[src/rtl/csa_pkg.sv]
// Shared types and elaboration helpers for the pipelined carry-select adder.
package csa_pkg;

  localparam int unsigned MAX_SEG_WIDTH = 16;
  localparam int unsigned PAIR_W        = MAX_SEG_WIDTH + 1;

  // Both carry-in variants of one segment, right-aligned; unused upper bits are zero.
  typedef struct packed {
    logic [PAIR_W-1:0] s1;
    logic [PAIR_W-1:0] s0;
  } seg_pair_t;

  function automatic int unsigned calc_nseg(input int unsigned width, input int unsigned seg_width);
    return ((width / seg_width) < 1) ? 1 : (width / seg_width);
  endfunction

  function automatic bit cfg_ok(input int unsigned width, input int unsigned seg_width);
    return (seg_width >= 1) && (seg_width <= MAX_SEG_WIDTH) &&
           (width >= seg_width) && ((width % seg_width) == 0);
  endfunction

endpackage

[src/rtl/csa_seg.sv]
// One carry-select segment: SEG_WIDTH-bit add for carry-in 0 and carry-in 1.
module csa_seg
  import csa_pkg::*;
#(
  parameter int unsigned SEG_WIDTH = 4
) (
  input  logic [SEG_WIDTH-1:0] a,
  input  logic [SEG_WIDTH-1:0] b,
  output seg_pair_t            pair
);

  logic [SEG_WIDTH:0] t0;
  logic [SEG_WIDTH:0] t1;

  always_comb begin
    t0      = {1'b0, a} + {1'b0, b};
    t1      = t0 + (SEG_WIDTH + 1)'(1);
    pair    = '0;
    pair.s0 = PAIR_W'(t0);
    pair.s1 = PAIR_W'(t1);
  end

endmodule

[src/rtl/csa_pipe_adder.sv]
// Two-stage pipelined carry-select adder with valid tagging, stall and carry-out counter.
// Optional build macro CSA_SAT_EN: saturate the result to 2^WIDTH-1 on carry-out.
module csa_pipe_adder
  import csa_pkg::*;
#(
  parameter int unsigned WIDTH     = 16,
  parameter int unsigned SEG_WIDTH = 4,
  parameter int unsigned CNT_WIDTH = 8
) (
  input  logic                 clk,
  input  logic                 rst,
  input  logic                 en,
  input  logic                 in_valid,
  input  logic [WIDTH-1:0]     in1,
  input  logic [WIDTH-1:0]     in2,
  input  logic                 cin,
  input  logic                 cnt_clr,
  output logic                 out_valid,
  output logic [WIDTH:0]       sum,
  output logic [CNT_WIDTH-1:0] cout_cnt
);

  localparam int unsigned NSEG   = calc_nseg(WIDTH, SEG_WIDTH);
  localparam bit          CFG_OK = cfg_ok(WIDTH, SEG_WIDTH);

  if (!CFG_OK) begin : g_cfg_err
    $error("csa_pipe_adder: WIDTH must be a nonzero multiple of SEG_WIDTH (SEG_WIDTH <= MAX_SEG_WIDTH)");
  end

  seg_pair_t pair_d [NSEG];
  seg_pair_t pair_q [NSEG];
  logic      cin_q;
  logic      v1_q;

  for (genvar gk = 0; gk < NSEG; gk++) begin : g_seg
    csa_seg #(.SEG_WIDTH(SEG_WIDTH)) u_seg (
      .a    (in1[gk*SEG_WIDTH +: SEG_WIDTH]),
      .b    (in2[gk*SEG_WIDTH +: SEG_WIDTH]),
      .pair (pair_d[gk])
    );
  end

  logic [PAIR_W-1:0] sel_w;
  logic [WIDTH-1:0]  sum_lo;
  logic              carry;
  logic [WIDTH:0]    sum_d;
  logic              cnt_inc;

  // Carry-select chain: each segment's carry picks the next segment's precomputed word.
  always_comb begin
    carry  = cin_q;
    sum_lo = '0;
    sel_w  = '0;
    for (int unsigned k = 0; k < NSEG; k++) begin
      sel_w = carry ? pair_q[k].s1 : pair_q[k].s0;
      sum_lo[k*SEG_WIDTH +: SEG_WIDTH] = sel_w[SEG_WIDTH-1:0];
      carry = |(sel_w >> SEG_WIDTH);
    end
`ifdef CSA_SAT_EN
    sum_d = carry ? {1'b0, {WIDTH{1'b1}}} : {1'b0, sum_lo};
`else
    sum_d = {carry, sum_lo};
`endif
    cnt_inc = en && v1_q && carry && (cout_cnt != {CNT_WIDTH{1'b1}});
  end

  always_ff @(posedge clk) begin
    if (rst) begin
      for (int unsigned k = 0; k < NSEG; k++) pair_q[k] <= '0;
      cin_q     <= 1'b0;
      v1_q      <= 1'b0;
      out_valid <= 1'b0;
      sum       <= '0;
    end else if (en) begin
      for (int unsigned k = 0; k < NSEG; k++) pair_q[k] <= pair_d[k];
      cin_q     <= cin;
      v1_q      <= in_valid;
      out_valid <= v1_q;
      sum       <= sum_d;
    end
  end

  // Clear wins over a same-cycle increment and works while stalled.
  always_ff @(posedge clk) begin
    if (rst || cnt_clr) begin
      cout_cnt <= '0;
    end else if (cnt_inc) begin
      cout_cnt <= cout_cnt + CNT_WIDTH'(1);
    end
  end

endmodule

[config.mk]
export PLATFORM = ihp-sg13g2
export DESIGN_NAME = csa_pipe_adder
export DESIGN_NICKNAME = d
export VERILOG_FILES = /design/src/rtl/csa_pkg.sv /design/src/rtl/csa_seg.sv /design/src/rtl/csa_pipe_adder.sv
export SDC_FILE = /design/constraint.sdc
export NUM_CORES = 1
export LEC_CHECK = 0
export BUFFER_PORTS_ARGS = -buffer_cell sg13g2_buf_2
export CORE_MARGIN = 20
export CORE_UTILIZATION = 25
export CTS_CLUSTER_DIAMETER = 200
export CTS_CLUSTER_SIZE = 7
export DETAILED_ROUTE_END_ITERATION = 8
export HOLD_SLACK_MARGIN = 0.12
export PLACE_DENSITY = 0.38
export SETUP_SLACK_MARGIN = 0.15
export SLEW_MARGIN = 20
export SYNTH_ARGS = -nofsm -noshare
export SYNTH_HDL_FRONTEND = slang
export SYNTH_SLANG_ARGS = --single-unit
[constraint.sdc]
create_clock -name clk -period 2 [get_ports clk]
set_input_delay 0.1 -clock clk [delete_from_list [all_inputs] [get_ports clk]]
set_output_delay 0.1 -clock clk [all_outputs]
set_load 0.005 [all_outputs]
[ihp-sg13g2_excerpts/config.mk]
# Some lines of ihp-sg13g2/config.mk
# The design's config.mk overrides what is set with ?=.
export DONT_USE_CELLS += \
sg13g2_lgcp_1 \
sg13g2_sighold \
sg13g2_slgcp_1 \
sg13g2_dfrbp_2
export IO_PLACER_V ?= Metal2
export IO_PLACER_H ?= Metal3
export CORE_MARGIN ?= 17.5
export PLACE_DENSITY ?= 0.65
export MIN_ROUTING_LAYER    ?= Metal2
export MAX_ROUTING_LAYER    ?= Metal5
[ihp-sg13g2_excerpts/tech.lef]
# Some lines of ihp-sg13g2/lef/sg13g2_tech.lef
LAYER Metal2
  TYPE ROUTING ;
  DIRECTION VERTICAL ;
  PITCH 0.48 ;
  WIDTH 0.20 ;
END Metal2
LAYER Metal3
  TYPE ROUTING ;
  DIRECTION HORIZONTAL ;
  PITCH 0.42 ;
  WIDTH 0.20 ;
END Metal3
LAYER Metal4
  TYPE ROUTING ;
  DIRECTION VERTICAL ;
  PITCH 0.48 ;
  WIDTH 0.20 ;
END Metal4
LAYER Metal5
  TYPE ROUTING ;
  DIRECTION HORIZONTAL ;
  PITCH 0.42 ;
  WIDTH 0.20 ;
END Metal5
# Some lines of ihp-sg13g2/lef/sg13g2_stdcell.lef
SITE CoreSite
  CLASS CORE ;
  SIZE 0.48 BY 3.78 ;
END CoreSite
[ihp-sg13g2_excerpts/setRC.tcl]
# Some lines of ihp-sg13g2/setRC.tcl
# kohm/um and pF/um, for estimates until the routed wires are extracted.
set_layer_rc -layer Metal2 -resistance 2.53519E-03 -capacitance 1.69121E-04
set_layer_rc -layer Metal3 -resistance 1.54329E-03 -capacitance 1.82832E-04
set_layer_rc -layer Metal4 -resistance 6.31424E-04 -capacitance 1.66454E-04
set_layer_rc -layer Metal5 -resistance 6.84051E-04 -capacitance 8.57431E-05
set_wire_rc -signal -resistance 2.07259E-03 -capacitance 1.73072E-04
set_wire_rc -clock -resistance 2.48603E-03 -capacitance 1.44812E-04
[ihp-sg13g2_excerpts/cells.lib]
/* Parts of the Liberty data used for synthesis and timing (excerpt, values as in the source).
   Cells: for some kinds of gate, the type with the most instances after synthesis (run 1). It also
   covers part of the worst setup path after layout (run 1). Some of that path's arcs have their
   delay table, with only the index points near the path's slews and loads. Where several tables fit
   an arc's edges, the slowest sets its delay; tables that set no delay on this path are left out.
   Further tables are examples, with their first few index points only. Other cells, attributes and
   tables are omitted. */
/* ihp-sg13g2/lib/sg13g2_stdcell_typ_1p20V_25C.lib */
library (sg13g2_stdcell_typ_1p20V_25C) {
  delay_model : table_lookup;
  capacitive_load_unit (1,pf);
  leakage_power_unit : "1pW";
  time_unit : "1ns";
  voltage_unit : "1V";
  nom_temperature : 25;
  nom_voltage : 1.2;
  operating_conditions (sg13g2_stdcell_typ_1p20V_25C) {
    process : 1;
    temperature : 25;
    voltage : 1.2;
  }
  power_lut_template (POWER_7x7ds1) {
    variable_1 : input_transition_time;
    variable_2 : total_output_net_capacitance;
  }
  lu_table_template (TIMING_DELAY_7x7ds1) {
    variable_1 : input_net_transition;
    variable_2 : total_output_net_capacitance;
  }
  power_lut_template (passive_POWER_7x1ds1) {
    variable_1 : input_transition_time;
  }
  cell (sg13g2_a21oi_1) {
    area : 9.072;
    cell_leakage_power : 114.477;
    pin (Y) {
      direction : "output";
      function : "!((A1*A2)+B1)";
      max_capacitance : 0.3;
      timing () {
        related_pin : "A2";
        timing_sense : negative_unate;
        timing_type : combinational;
        cell_rise (TIMING_DELAY_7x7ds1) {
          index_1 ("0.0186, 0.0966, 0.174");
          index_2 ("0.001, 0.0234");
          values ( \
            "0.0549455, 0.186451", \
            "0.0831245, 0.219637", \
            "0.100136, 0.247476" \
          );
        }
      }
    }
    pin (A1) {
      direction : "input";
      capacitance : 0.00301392;
    }
    pin (A2) {
      direction : "input";
      capacitance : 0.00304949;
    }
    pin (B1) {
      direction : "input";
      capacitance : 0.00287829;
    }
  }
  cell (sg13g2_buf_1) {
    area : 7.2576;
    pin (X) {
      direction : "output";
      function : "A";
      max_capacitance : 0.3;
      timing () {
        related_pin : "A";
        timing_sense : positive_unate;
        timing_type : combinational;
        cell_fall (TIMING_DELAY_7x7ds1) {
          index_1 ("0.0186, 0.0966, 0.174");
          index_2 ("0.001, 0.0234, 0.039, 0.0648");
          values ( \
            "0.0526983, 0.107891, 0.142774, 0.200168", \
            "0.0854813, 0.142136, 0.177085, 0.234525", \
            "0.105421, 0.163464, 0.198522, 0.256115" \
          );
        }
      }
    }
    pin (A) {
      direction : "input";
      capacitance : 0.00226339;
    }
  }
  cell (sg13g2_dfrbpq_1) {
    area : 48.9888;
    cell_leakage_power : 510.516;
    pin (Q) {
      direction : "output";
      function : "IQ";
      max_capacitance : 0.3;
      timing () {
        related_pin : "CLK";
        timing_sense : non_unate;
        timing_type : rising_edge;
        cell_rise (TIMING_DELAY_7x7ds1) {
          index_1 ("0.0186, 0.0966");
          index_2 ("0.0234, 0.039, 0.0648");
          values ( \
            "0.221556, 0.264872, 0.336742", \
            "0.259702, 0.303134, 0.374646" \
          );
        }
      }
    }
    pin (CLK) {
      direction : "input";
      capacitance : 0.00276968;
      internal_power () {
        rise_power (passive_POWER_7x1ds1) {
          index_1 ("0.0186, 0.0966");
          values ( \
            "0.0110468, 0.0106605" \
          );
        }
      }
    }
    pin (D) {
      direction : "input";
      capacitance : 0.00141962;
    }
    pin (RESET_B) {
      direction : "input";
      capacitance : 0.00508666;
    }
    ff (IQ,IQN) {
      clear : "RESET_B'";
      clocked_on : "CLK";
      next_state : "D";
    }
  }
  cell (sg13g2_mux2_2) {
    area : 19.9584;
    pin (X) {
      direction : "output";
      function : "(!S*A0)+(S*A1)";
      max_capacitance : 0.6;
      timing () {
        related_pin : "S";
        timing_sense : positive_unate;
        timing_type : combinational;
        when : "(!A0 * A1)";
        cell_fall (TIMING_DELAY_7x7ds1) {
          index_1 ("0.0966, 0.174, 0.3294");
          index_2 ("0.001, 0.0468");
          values ( \
            "0.16078, 0.239513", \
            "0.184982, 0.264767", \
            "0.22366, 0.306787" \
          );
        }
      }
      timing () {
        related_pin : "S";
        timing_sense : negative_unate;
        timing_type : combinational;
        when : "(A0 * !A1)";
        cell_rise (TIMING_DELAY_7x7ds1) {
          index_1 ("0.0186, 0.0966");
          index_2 ("0.001, 0.0468");
          values ( \
            "0.127595, 0.205286", \
            "0.161034, 0.238787" \
          );
        }
        cell_fall (TIMING_DELAY_7x7ds1) {
          index_1 ("0.0186, 0.0966, 0.174, 0.3294");
          index_2 ("0.001, 0.0468");
          values ( \
            "0.15996, 0.238554", \
            "0.193317, 0.272163", \
            "0.214624, 0.293276", \
            "0.245266, 0.323874" \
          );
        }
      }
    }
    pin (A0) {
      direction : "input";
      capacitance : 0.00277208;
    }
    pin (A1) {
      direction : "input";
      capacitance : 0.00287527;
    }
    pin (S) {
      direction : "input";
      capacitance : 0.00504218;
    }
  }
  cell (sg13g2_nand2_1) {
    area : 7.2576;
    cell_leakage_power : 81.2456;
    pin (Y) {
      direction : "output";
      function : "!(A*B)";
      max_capacitance : 0.3;
    }
    pin (A) {
      direction : "input";
      capacitance : 0.00288593;
    }
    pin (B) {
      direction : "input";
      capacitance : 0.00297812;
    }
  }
  cell (sg13g2_nor2_1) {
    area : 7.2576;
    cell_leakage_power : 82.9235;
    pin (Y) {
      direction : "output";
      function : "!(A+B)";
      max_capacitance : 0.3;
      internal_power () {
        related_pin : "B";
        rise_power (POWER_7x7ds1) {
          index_1 ("0.0186, 0.0966, 0.174");
          index_2 ("0.001, 0.0234, 0.039");
          values ( \
            "0.00214703, 0.00254861, 0.00255102", \
            "0.00206685, 0.00230515, 0.00233929", \
            "0.00221496, 0.00228389, 0.00230219" \
          );
        }
      }
    }
    pin (A) {
      direction : "input";
      capacitance : 0.00304068;
    }
    pin (B) {
      direction : "input";
      capacitance : 0.00291906;
    }
  }
  cell (sg13g2_or3_1) {
    area : 12.7008;
    pin (X) {
      direction : "output";
      function : "(A+B+C)";
      max_capacitance : 0.3;
      timing () {
        related_pin : "C";
        timing_sense : positive_unate;
        timing_type : combinational;
        cell_fall (TIMING_DELAY_7x7ds1) {
          index_1 ("0.0186, 0.0966, 0.174");
          index_2 ("0.001, 0.0234, 0.039");
          values ( \
            "0.11264, 0.18736, 0.225768", \
            "0.141305, 0.216676, 0.254781", \
            "0.164365, 0.241043, 0.27962" \
          );
        }
      }
    }
    pin (A) {
      direction : "input";
      capacitance : 0.00259423;
    }
    pin (B) {
      direction : "input";
      capacitance : 0.00252763;
    }
    pin (C) {
      direction : "input";
      capacitance : 0.00240308;
    }
  }
}
# Yosys cells after proc, flatten, opt, wreduce, memory -nomap -nowiden

Memories as Yosys holds them, arrays and structs flattened.
Cells that the tools add are included.
Widths: inputs -> output; s select.

Flip-flop bits (word level): 28
Memory bits (writable): 40
Input bits: 38
Output and inout bits: 26
Word-level logic and storage cells: 41
Memories: 1

Memory list:

| memory | depth | bits a word | read ports | clocked after Yosys merged registers in | wr ports | RTL line             | source |
|---|---|---|---|---|---|---|---|
| pair_q | 4     | 10          | 4          | 0                                       | 4        | csa_pipe_adder.sv:31 | `seg_pair_t pair_q [NSEG];` |

$add $sub $neg: 9
Equal/unequal tests: 1
Multiplexer cells: 13
Bitwise gates (word level): 4
Reduce and logical (&&, ||, !) cells: 8

Operator list:

| cell                | count |
|---|---|
| $mux 17             | 4 |
| $reduce_or 13->1    | 4 |
| $mux 10             | 4 |
| $add 4x4->5         | 4 |
| $add 5x1->5 const B | 4 |
| $add 8x1->8 const B | 1 |
| $ne 8x8->1 const B  | 1 |
| $mux 1              | 5 |
| $or 1x1->1          | 4 |
| $logic_and 1x1->1   | 3 |
| $logic_or 1x1->1    | 1 |

# Depth between registers and ports, before layout

Gate-level depths: netlist (run 1).
An unclocked memory read counts as a cell.

Word-level depth: 11
Mapped depth: 11

# Hierarchy

Synthesis (run 1) repeated with hierarchy kept, for this count alone.

Cells, all modules: 1052
Area, all modules: 15938.9 um^2

Modules (own cells, without submodules):

| module         | instances | cells an instance | area an instance (um^2) | seq. area each (um^2) |
|---|---|---|---|---|
| csa_pipe_adder | 1         | 812               | 13776.7                 | 8034.2 |
| csa_seg        | 4         | 60                | 540.5                   | 0.0 |

# Worst setup path after synthesis (run 1)

OpenSTA, ideal clock, no wires.

Kind: reg2reg
From: reg cin_q
To: reg cout_cnt[6]
Library setup time: 122 ps
Arrival: 1498 ps
Path slack: 380 ps
Cell stages (with the launch flop): 11
Path buffers: 4
Clock period less this slack: 1620 ps
Cell sequence: dfrbpq_1 buf_16 mux2_2 buf_8 mux2_2 buf_8 mux2_2 buf_8 mux2_2 and4_1 mux2_1

Longest elaborated chain between the ends: 10

Ends and longest elaborated chain:

| item                            | RTL line             | source |
|---|---|---|
| start, declared                 | csa_pipe_adder.sv:32 | `logic cin_q;` |
| start signal, assigned          | csa_pipe_adder.sv:76 | `cin_q <= cin;` |
| $mux 17                         | csa_pipe_adder.sv:55 | `sel_w = carry ? pair_q[k].s1 : pair_q[k].s0;` |
| $reduce_or 13->1                | csa_pipe_adder.sv:57 | `carry = \|(sel_w >> SEG_WIDTH);` |
| $mux 17                         | csa_pipe_adder.sv:55 |  |
| $reduce_or 13->1                | csa_pipe_adder.sv:57 |  |
| $mux 17                         | csa_pipe_adder.sv:55 |  |
| $reduce_or 13->1                | csa_pipe_adder.sv:57 |  |
| $mux 17                         | csa_pipe_adder.sv:55 |  |
| $reduce_or 13->1                | csa_pipe_adder.sv:57 |  |
| $logic_and 1x1->1 (2 in series) | csa_pipe_adder.sv:64 | `cnt_inc = en && v1_q && carry && (cout_cnt != {CNT_WIDTH{1'b1}});` |
| end signal, assigned            | csa_pipe_adder.sv:88 | `cout_cnt <= cout_cnt + CNT_WIDTH'(1);` |
| end, declared                   | csa_pipe_adder.sv:20 | `output logic [CNT_WIDTH-1:0] cout_cnt` |

Every way passes these cells.
A chain may end at the register's enable or synchronous reset.

# Worst setup path after layout (run 1)

From: reg cin_q
To: reg cout_cnt[1]

Same word-level chain as after synthesis.

# Use of the excerpt's cells after synthesis (run 1)

Instances and area:

| library cell     | count | total area (um^2) |
|---|---|---|
| nor2_1           | 88    | 638.7 |
| dfrbpq_1         | 68    | 3331.2 |
| a21oi_1          | 40    | 362.9 |
| nand2_1          | 37    | 268.5 |
| mux2_2           | 21    | 419.1 |
| buf_1            | 21    | 152.4 |
| or3_1            | 4     | 50.8 |
| other types (23) | 164   | 1843.3 |
| total            | 443   | 7066.9 |

# Cell delays on the worst setup path of the routed design (run 1)

With extracted wires. A load is pins plus wire; the timer also models wire resistance, so a delay can differ from the table's value at that load.

Kind: reg2reg
Launch clock arrival: 0.2948 ns

Arcs:

| library cell | pins   | transitions | wire delay to the input (ns) | slew at the input (ns) | output load (pF) | arc delay (ns) | arrival at the output (ns) |
|---|---|---|---|---|---|---|---|
| dfrbpq_1     | CLK->Q | rise->rise  | 0.0000                       | 0.0281                 | 0.0408           | 0.2741         | 0.5689 |
| mux2_2       | S->X   | rise->fall  | 0.0006                       | 0.1702                 | 0.0346           | 0.2707         | 0.8402 |
| mux2_2       | S->X   | fall->rise  | 0.0004                       | 0.0868                 | 0.0435           | 0.2283         | 1.0689 |
| mux2_2       | S->X   | rise->fall  | 0.0012                       | 0.1068                 | 0.0453           | 0.2714         | 1.3415 |
| mux2_2       | S->X   | fall->fall  | 0.0015                       | 0.1074                 | 0.0152           | 0.1886         | 1.5316 |
| buf_1        | A->X   | fall->fall  | 0.0001                       | 0.0532                 | 0.0292           | 0.1358         | 1.6675 |
| or3_1        | C->X   | fall->fall  | 0.0004                       | 0.0962                 | 0.0039           | 0.1509         | 1.8188 |
| a21oi_1      | A2->Y  | fall->rise  | 0.0000                       | 0.0368                 | 0.0026           | 0.0712         | 1.8900 |

Arrival: 1.8900 ns
Data required time: 2.1704 ns
Path slack: 0.2804 ns

==> flow_metrics.py, run 1 <==
metrics = {
    "outcome": {
        "status": "finished, violations left",
        "violations": "max-fanout violations",
    },
    "global_routing": {
        "use_metal4_pct": 0,
        "grt_pass1_vias": 3545,
        "grt_pass1_wl_um": 22400,
        "top_usage_layer": "Metal2",
        "use_metal3_pct": 8.01,
        "gr-usage-all-layers_pct": 4.65,
        "antenna_found_initial": 0,
        "metal2_usage_pct": 10.9,
        "grt_max_degree": 17,
        "grt-ovfl-total": 0,
    },
    "floorplanning": {
        "rows": 43,
        "die_x_um": 208,
        "dieArea_mm2": 0.0433,
        "die-height_um": 208,
        "num_tap_cells": 0,
        "pin_count": 64,
        "coreArea_mm2": 0.0272,
        "initial_core_util_pct": 26.0,
    },
    "placement": {
        "placed_area_mm2": 0.00803,
        "io_buffers": 63,
        "hpwl_um": 11100,
        "dp.cells": 574,
        "routabilityCongestion": 0.517,
        "post-place-ws_ps": 259,
    },
    "routing": {
        "firstDrtPassIters": 4,
        "viasPerCell": 5.23,
        "ant_nets": 0,
        "drcViolationCount": 0,
        "routedWlPerCell_um": 23.1,
        "vias": 3235,
        "drt_iter0_markers": 93,
        "wl_um": 14300,
    },
    "yosys": {
        "syn-cell-area_mm2": 0.00707,
        "syn_avg_cell_area_um2": 16.0,
        "ys_top_cells_by_area": "dfrbpq_1 (47%), nor2_1 (9.0%), mux2_2 (5.9%)",
        "synth-warning-count": 1,
        "seq_area_frac_synth_pct": 47.1,
        "synthFlopType": "dfrbpq_1",
        "yosysMostFrequentCell": "nor2_1",
        "ys_types": 30,
        "synth_top_area_share_pct": 47.1,
        "synth_seq_cells": 68,
        "yosys-top-cells-count": "nor2_1 (88), dfrbpq_1 (68), a21oi_1 (40)",
        "synth.largest_area_cell": "dfrbpq_1",
        "synth_cells": 443,
    },
    "cts": {
        "cts_buffers": 17,
        "cts_tree": "done",
        "clk_latency_ps": 300,
        "clock_path_buffers": 2,
        "root_buffer": "buf_8",
        "clk_pin_slew_worst_paths_ps": 30,
        "cts.sinks": 68,
        "htreeDepth": 4,
    },
    "sta": {
        "finalSetupViolations": 0,
        "rsz0062_at_grt": "no",
        "hold_viol": 0,
        "setup_slack_ps": 280,
        "post-route-period-util_pct": 86.0,
        "drv_fanout": 1,
        "tightest_slew_ps": 323,
        "setup_tns_ps": 0,
        "whs_ps": 133,
        "finalMaxSlewViolations": 0,
        "fin_worst_skew_ps": 2.43,
        "slew_headroom_pct": 87.1,
        "clock.fmax_mhz": 582,
        "period_needed_ps": 1720,
    },
    "critical_path": {
        "rr_endpoint": "cout_cnt[1]",
        "setup.worst_path.end": "cout_cnt[1]",
        "setup.worst_path.start_class": "flop",
        "reg2reg_slack_ps": 280,
        "slowest_delay_ps": 270,
        "crit_top_cell": "mux2_2",
        "worst_path_max_delay_cell": "dfrbpq_1",
        "path_max_fanout": 7,
        "reg2reg_from": "cin_q",
        "end_kind": "flop",
        "ff2ff_path_depth": 7,
        "path_cells": "mux2_2, mux2_2, mux2_2, mux2_2, buf_1, or3_1, a21oi_1",
        "worstSetupPathType": "flop to flop",
        "crit_path_start": "cin_q",
        "worstPathRequired_ps": 2170,
        "crit_arrival_ps": 1890,
    },
    "cells_and_area": {
        "stdcell_area_mm2": 0.00910,
        "diodes": 0,
        "drive_gt1_share_pct": 16.5,
        "syn_to_final_growth_pct": 28.8,
        "utilization_pct": 33.4,
        "nNetsFinal": 647,
        "instances_no_fill": 619,
    },
    "power": {
        "powerDensity_mw_per_mm2": 452,
        "power_mw": 4.12,
        "leakage_nw": 1180,
        "ir_worst_vdd_v": 0.00409,
    },
    "run": {
        "max-cap-violations": 0,
    },
    "min_path": {
        "hold_class": "primary input to flop",
    },
}
-- timing repair --
action / in CTS / in global routing
setup buffers: 0 / 0
hold buffers: 16 / 0
gates resized for setup: 0 / 0
endpoints found under the hold margin: 19 / 0
endpoints found under the setup margin: 0 / 0
-- per-layer routing --
layer | part of all wire, % | vias up | routed length, µm
Metal5 | 0 | - | 0
Metal1 | - | 1823 | -
Metal2 | 52 | 1403 | 7450
Metal4 | 0.44 | 0 | 63
Metal3 | 47 | 9 | 6760
-- logic make-up after synthesis --
| kind of cell | Yosys count | share of synthesized area, % |
|---|---|---|
| AO/OA/AOI/OAI | 85 | 11.7 |
| XOR/XNOR | 34 | 6.98 |
| buffers and inverters | 34 | 4.80 |
| flip-flops | 68 | 47.1 |
| multiplexers | 23 | 6.44 |
| other | 1 | 0.103 |
| AND/OR/NAND/NOR | 198 | 22.9 |
-- critical path: cells and delay by family (launching register included) --
kind                   cells  cell delay [ps]
buffers and inverters      1              140
multiplexers               4              960
AND/OR/NAND/NOR            1              150
flip-flops                 1              270
AO/OA/AOI/OAI              1               70
-- how the worst min path moves through the flow --
stage | from | endpoint | slack, ps | cells after the start
global placement | in_valid | v1_q | 290 | 3
floorplan | cin | cin_q | 210 | 2
detailed placement | cin | cin_q | 280 | 3
CTS | in1[12] | pair_q[3][1] | 130 | 5
global route | in2[15] | pair_q[3][8] | 140 | 4
finish | in2[15] | pair_q[3][8] | 130 | 4
-- cell usage in the layout, fill, tap and decap left out --
cell	n
nor2_1	88
dfrbpq_1	68
tiehi	68
buf_2	63
a21oi_1	40
nand2_1	37
o21ai_1	31
buf_1	28
xnor2_1	27
nor3_1	22
mux2_2	21
inv_1	19
buf_16	16
dlygate4sd3_1	16
nor2b_1	15
nand3_1	8
xor2_1	7
or2_1	6
nand2b_1	5
nand4_1	5
a21o_1	5
a22oi_1	4
a221oi_1	4
or3_1	4
and2_1	3
and4_1	3
mux2_1	2
nand3b_1	1
and3_1	1
a21oi_2	1
buf_8	1
-- state kept, by name, summed over array words and instances, names as in the netlist --
register   count
v1_q           1
cout_cnt       8
sum           17
cin_q          1
out_valid      1
pair_q        40
-- final cells by class --
cell class | count | area, µm²
clock inverters | 12 | 65.3
multi-input cells | 340 | 3390
repair buffers | 107 | 1040
inverters | 7 | 38.1
fillers | 1829 | 18100
flip-flops and latches | 68 | 3330
tie cells | 68 | 494
clock buffers | 17 | 749
-- power by group --
part           switching [mW]  total (mW)  internal [mW]
Combinational           0.206       0.402          0.196
Clock                   0.512        1.73           1.21
Sequential             0.0325        1.99           1.96
Note: power is estimated with default switching activity, not from simulation.
==> run 2, diff against run 1 <==
--- a/config.mk
+++ b/config.mk
@@ -12,7 +12,7 @@
 export CTS_CLUSTER_SIZE = 7
 export DETAILED_ROUTE_END_ITERATION = 8
 export HOLD_SLACK_MARGIN = 0.12
-export PLACE_DENSITY = 0.38
+export PLACE_DENSITY_LB_ADDON = 0.3
 export SETUP_SLACK_MARGIN = 0.15
 export SLEW_MARGIN = 20
 export SYNTH_ARGS = -nofsm -noshare
==> run 2 against run 1 <==
  * The run still ends with max-fanout violations unresolved
  * Clock-buffer cell count stayed put
  * Worst setup slack better by 13 ps
  * First-iteration DRC count is 22% higher
  * Final area is 0.12% higher
  * Via count is 0.87% higher
  * Critical endpoint is now cout_cnt[2]
  * Critical path depth stayed put
  * Register-to-register slack hardly changed
  * Core utilization hardly changed
==> flow_metrics.py, run 2 (synthesis gave the netlist of run 1 again) <==
metrics = {
    "critical_path": {
        "reg2reg_from": "cin_q",
        "crit_arrival_ps": 1870,
        "worstPathRequired_ps": 2170,
        "path_max_fanout": 8,
        "setup.worst_path.start_class": "flop",
        "end_kind": "flop",
        "crit_path_start": "cin_q",
        "worstSetupPathType": "flop to flop",
    },
    "cells_and_area": {
        "instances_no_fill": 619,
        "final_common_cell": "nor2_1",
        "drive_gt1_share_pct": 16.6,
        "syn_to_final_growth_pct": 29.0,
        "diodes": 0,
        "largest_register_ffs": 40,
        "regMostFlops": "pair_q",
        "final_cell_mix": "nor2_1 (88), dfrbpq_1 (68), tiehi (68), buf_2 (64), a21oi_1 (40)",
        "nNetsFinal": 647,
        "top_regs": "pair_q: 40 flops, sum: 17 flops, cout_cnt: 8 flops",
    },
    "routing": {
        "viasPerCell": 5.27,
        "vias": 3263,
        "routedWlPerCell_um": 22.2,
        "ant_nets": 0,
        "drt_iter0_markers": 113,
        "drt-metal2-wl_um": 7280,
        "wl_um": 13700,
        "wl_metal3_um": 6390,
        "metal4WireLength_um": 42,
        "drcViolationCount": 0,
        "firstDrtPassIters": 4,
    },
    "floorplanning": {
        "initial_core_util_pct": 26.0,
        "pin_count": 64,
        "num_tap_cells": 0,
        "die_x_um": 208,
        "coreArea_mm2": 0.0272,
        "dieArea_mm2": 0.0433,
        "die-height_um": 208,
        "rows": 43,
    },
    "cts": {
        "cts_tree": "done",
        "clk_latency_ps": 300,
        "cts_setup_buffers": 0,
        "cts.sinks": 68,
        "cts_buffers": 17,
        "clk_pin_slew_worst_paths_ps": 30,
        "root_buffer": "buf_8",
        "clock_path_buffers": 2,
        "htreeDepth": 4,
    },
    "power": {
        "leakage_nw": 1170,
        "powerDensity_mw_per_mm2": 450,
        "ir_worst_vdd_v": 0.00676,
    },
    "global_routing": {
        "grt-ovfl-total": 0,
        "gr-usage-all-layers_pct": 4.49,
        "grt_pass1_wl_um": 22000,
        "grt_max_degree": 17,
        "grt_pass1_vias": 3562,
        "antenna_found_initial": 0,
    },
    "outcome": {
        "violations": "max-fanout violations",
        "status": "finished, violations left",
    },
    "sta": {
        "finalSetupViolations": 0,
        "finalMaxSlewViolations": 0,
        "slew_headroom_pct": 88.1,
        "setup_slack_ps": 293,
        "tightest_slew_ps": 299,
        "period_needed_ps": 1710,
        "setup_tns_ps": 0,
        "drv_fanout": 1,
        "hold_viol": 0,
        "post-route-period-util_pct": 85.3,
        "clock.fmax_mhz": 586,
        "whs_ps": 137,
        "rsz0062_at_grt": "no",
        "fin_worst_skew_ps": 3.36,
    },
    "placement": {
        "dp.cells": 573,
        "post-place-ws_ps": 294,
        "hpwl_um": 10900,
        "io_buffers": 63,
        "routabilityCongestion": 0.502,
    },
    "min_path": {
        "hold_path_startpoint": "in1[15]",
        "hold_class": "primary input to flop",
    },
    "run": {
        "max-cap-violations": 0,
    },
}
## run 2: cell count changes in the layout (fill, tap and decap cells not counted), sizes merged
cell	previous run	this run
dlygate4sd3	16	17
buf	108	107
## run 2: critical path, cell delays in order, from the launching register on
cell and delay, ps:
dfrbpq_1 270, mux2_2 260, mux2_2 220, mux2_2 230, mux2_2 210, buf_1 140
or3_1 160, a21oi_1 80
## run 2: where the power goes
group / switching [mW] / total [mW] / internal (mW)
clock network: 0.499 / 1.71 / 1.21
registers: 0.0337 / 1.99 / 1.96
logic: 0.204 / 0.400 / 0.196
## run 2: what timing repair did
action | CTS | global route
hold buffers | 17 | 0
endpoints found under the hold margin | 20 | 0
resized for setup | 0 | 0
## run 2: path summary, 6_finish.rpt
path / endpoint / slack, ps / depth (start not counted)
worst max-delay path: cout_cnt[2] / 290 / 7
worst min-delay path: pair_q[3][8] / 140 / 4
worst min register to register: sum[1] / 300 / 2
worst max register to register: cout_cnt[2] / 290 / 7
## run 2: layout make-up
cell class	instances	area [µm²]
Sequential cell	68	3330
Clock inverter	12	65.3
Multi-Input combinational cell	340	3390
Fill cell	1823	18100
Inverter	7	38.1
Clock buffer	17	749
Timing Repair Buffer	107	1050
Tie cell	68	494
## run 2: layer usage
metal | up-vias | share of wire [%] | global-route usage (%)
Metal1 | 1825 | - | -
Metal3 | 17 | 47 | 7.57
Metal4 | 0 | 0.31 | 0
Metal5 | - | 0 | 0
Metal2 | 1421 | 53 | 10.7
## run 2: per-stage QoR
stage          util, %  total power, mW  instance area, µm²
2_1_floorplan        -             2.28                7550
3_3_place_gp      29.5             2.38                8020
3_5_place_dp      29.5             2.39                8020
4_1_cts           33.5             4.14                9110
5_1_grt           33.5             4.26                9110
6_report          33.5             4.10                9110
==> run 3, diff against run 2 <==
==> constraint.sdc (replaced) <==
create_clock -name clk -period 1.5 [get_ports clk]
set_input_delay 0.075 -clock clk [delete_from_list [all_inputs] [get_ports clk]]
set_output_delay 0.075 -clock clk [all_outputs]
set_load 0.005 [all_outputs]
==> run 3 against run 2 <==
  * The run still ends with max-fanout violations unresolved
  * Die area stayed put
  * Clock skew rose by 2.4 ps
  * Via count rose by 0.58%
  * Final area increased by 1.9%
  * Register-to-register slack lost 120 ps
  * Core utilization grew 0.63 points
  * Sequential cell count stayed put
  * Largest cell class unchanged
  * Largest power group unchanged
==> flow_metrics.py, run 3 (synthesis gave the netlist of run 1 again) <==
metrics = {
    "cells_and_area": {
        "fillCellCount": 1822,
        "ff_latch_area_mm2": 0.00333,
        "final_common_cell": "nor2_1",
        "largest_register_ffs": 40,
        "drive_gt1_share_pct": 17.2,
        "final_cell_mix": "nor2_1 (88), tiehi (68), buf_2 (68), dfrbpq_1 (67), a21oi_1 (39)",
        "nNetsFinal": 661,
        "multi_input_area_mm2": 0.00339,
        "regMostFlops": "pair_q",
        "utilization_pct": 34.1,
        "top_regs": "pair_q: 40 flops, sum: 17 flops, cout_cnt: 8 flops",
        "syn_to_final_growth_pct": 31.4,
        "diodes": 0,
    },
    "critical_path": {
        "path_depth": 6,
        "end_kind": "flop",
        "worstSetupPathType": "flop to flop",
        "critPathTopFamily": "multiplexers",
        "reg2reg_slack_ps": 180,
        "setup.worst_path.end": "cout_cnt[6]",
        "crit_path_start": "cin_q",
        "crit_arrival_ps": 1500,
        "setup.worst_path.start_class": "flop",
        "rr_endpoint": "cout_cnt[6]",
        "worst_path_max_delay_cell": "mux2_2",
        "reg2reg_from": "cin_q",
        "ff2ff_path_depth": 6,
        "path_cells": "mux2_2, mux2_2, mux2_2, mux2_2, and4_1, mux2_1",
        "path_max_fanout": 4,
        "worstPathRequired_ps": 1680,
        "slowest_delay_ps": 200,
        "crit_top_cell": "mux2_2",
        "critPathBufInv": 0,
    },
    "floorplanning": {
        "coreArea_mm2": 0.0272,
        "die_x_um": 208,
        "die-height_um": 208,
        "initial_core_util_pct": 26.0,
        "num_tap_cells": 0,
        "pin_count": 64,
        "rows": 43,
        "dieArea_mm2": 0.0433,
    },
    "cts": {
        "clk_latency_ps": 290,
        "root_buffer": "buf_8",
        "cts.sinks": 68,
        "cts_buffers": 17,
        "clk_pin_slew_worst_paths_ps": 30,
        "clock_path_buffers": 2,
        "cts_tree": "done",
        "htreeDepth": 4,
    },
    "sta": {
        "rsz0062_at_grt": "yes",
        "slew_headroom_pct": 89.0,
        "setup_slack_ps": 178,
        "setup_tns_ps": 0,
        "period_needed_ps": 1320,
        "hold_viol": 0,
        "finalSetupViolations": 0,
        "tightest_slew_ps": 275,
        "post-route-period-util_pct": 88.2,
        "drv_fanout": 1,
        "clock.fmax_mhz": 756,
        "finalMaxSlewViolations": 0,
        "fin_worst_skew_ps": 5.73,
    },
    "routing": {
        "routedWlPerCell_um": 21.7,
        "vias": 3282,
        "ant_nets": 0,
        "drt_iter0_markers": 107,
        "wl_um": 13700,
        "drcViolationCount": 0,
        "firstDrtPassIters": 4,
        "viasPerCell": 5.18,
    },
    "placement": {
        "routabilityCongestion": 0.515,
        "post-place-ws_ps": 145,
        "io_buffers": 63,
        "hpwl_um": 10900,
    },
    "power": {
        "p_sw_share_pct": 17.8,
        "leakage_nw": 1170,
        "powerDensity_mw_per_mm2": 590,
        "comb_power_share_pct": 10.1,
        "power_frac_clock_pct": 41.5,
        "ir_worst_vdd_v": 0.0226,
        "p_sw_uw": 972,
        "p_seq_share_pct": 48.4,
        "intPower_mw": 4.50,
        "power_mw": 5.47,
    },
    "outcome": {
        "violations": "max-fanout violations",
        "status": "finished, violations left",
    },
    "global_routing": {
        "grt_pass1_vias": 3612,
        "antenna_found_initial": 0,
        "gr-usage-all-layers_pct": 4.45,
        "grt-ovfl-total": 0,
        "grt_pass1_wl_um": 21800,
        "grt_max_degree": 17,
    },
    "min_path": {
        "holdPathStages": 4,
        "hold_class": "primary input to flop",
    },
    "run": {
        "max-cap-violations": 0,
    },
}
## run 3: cell type report
class	instances	share of cell area (%)
Clock buffer	17	8.07
Clock inverter	12	0.704
Inverter	7	0.410
Multi-Input combinational cell	340	36.6
Sequential cell	68	35.9
Tie cell	68	5.32
Timing Repair Buffer	121	13.0
## run 3: per-stage QoR
step / instance area [µm²] / hold WS (ps) / instances
3_3_place_gp: 8070 / 264 / 578
6_report: 9280 / 135 / 633
3_5_place_dp: 8070 / 263 / 578
2_1_floorplan: 7560 / 185 / 510
4_1_cts: 9270 / 128 / 632
5_1_grt: 9280 / 139 / 633
## run 3: power by group through the flow
stage,logic [mW],registers (mW),clock network [mW]
floorplan,0.379,2.66,0
global placement,0.511,2.67,0
detailed placement,0.519,2.67,0
CTS,0.560,2.65,2.31
global route,0.625,2.66,2.39
finish,0.552,2.65,2.27
## run 3: worst min path at each step
stage	startpoint	end	slack (ps)
2_1_floorplan	in_valid	v1_q	180
3_3_place_gp	in_valid	v1_q	260
3_5_place_dp	in_valid	v1_q	260
4_1_cts	in1[3]	pair_q[0][4]	130
5_1_grt	in1[3]	pair_q[0][4]	140
6_report	in1[3]	pair_q[0][4]	130
## run 3: layer usage
layer | wire length (µm) | vias up | share of wire [%] | track usage, %
Metal1 | - | 1851 | - | -
Metal2 | 7110 | 1420 | 52 | 10.4
Metal3 | 6560 | 11 | 48 | 7.66
Metal4 | 60 | 0 | 0.44 | 0
Metal5 | 0 | - | 0 | 0
## run 3: worst register-to-register path: cells and delay by family, from the launching register on
family,cells,stage delay [ps]
simple gates,1,160
mux,5,870
flops,1,180
## run 3: what timing repair did
item | 4_1_cts | 5_1_grt
setup buffers | 2 | 1
gates resized for setup | 0 | 2
hold buffers | 23 | 0
gates cloned | 0 | 0
setup endpoints to repair | 1 | 2
endpoints found under the hold margin | 28 | 0
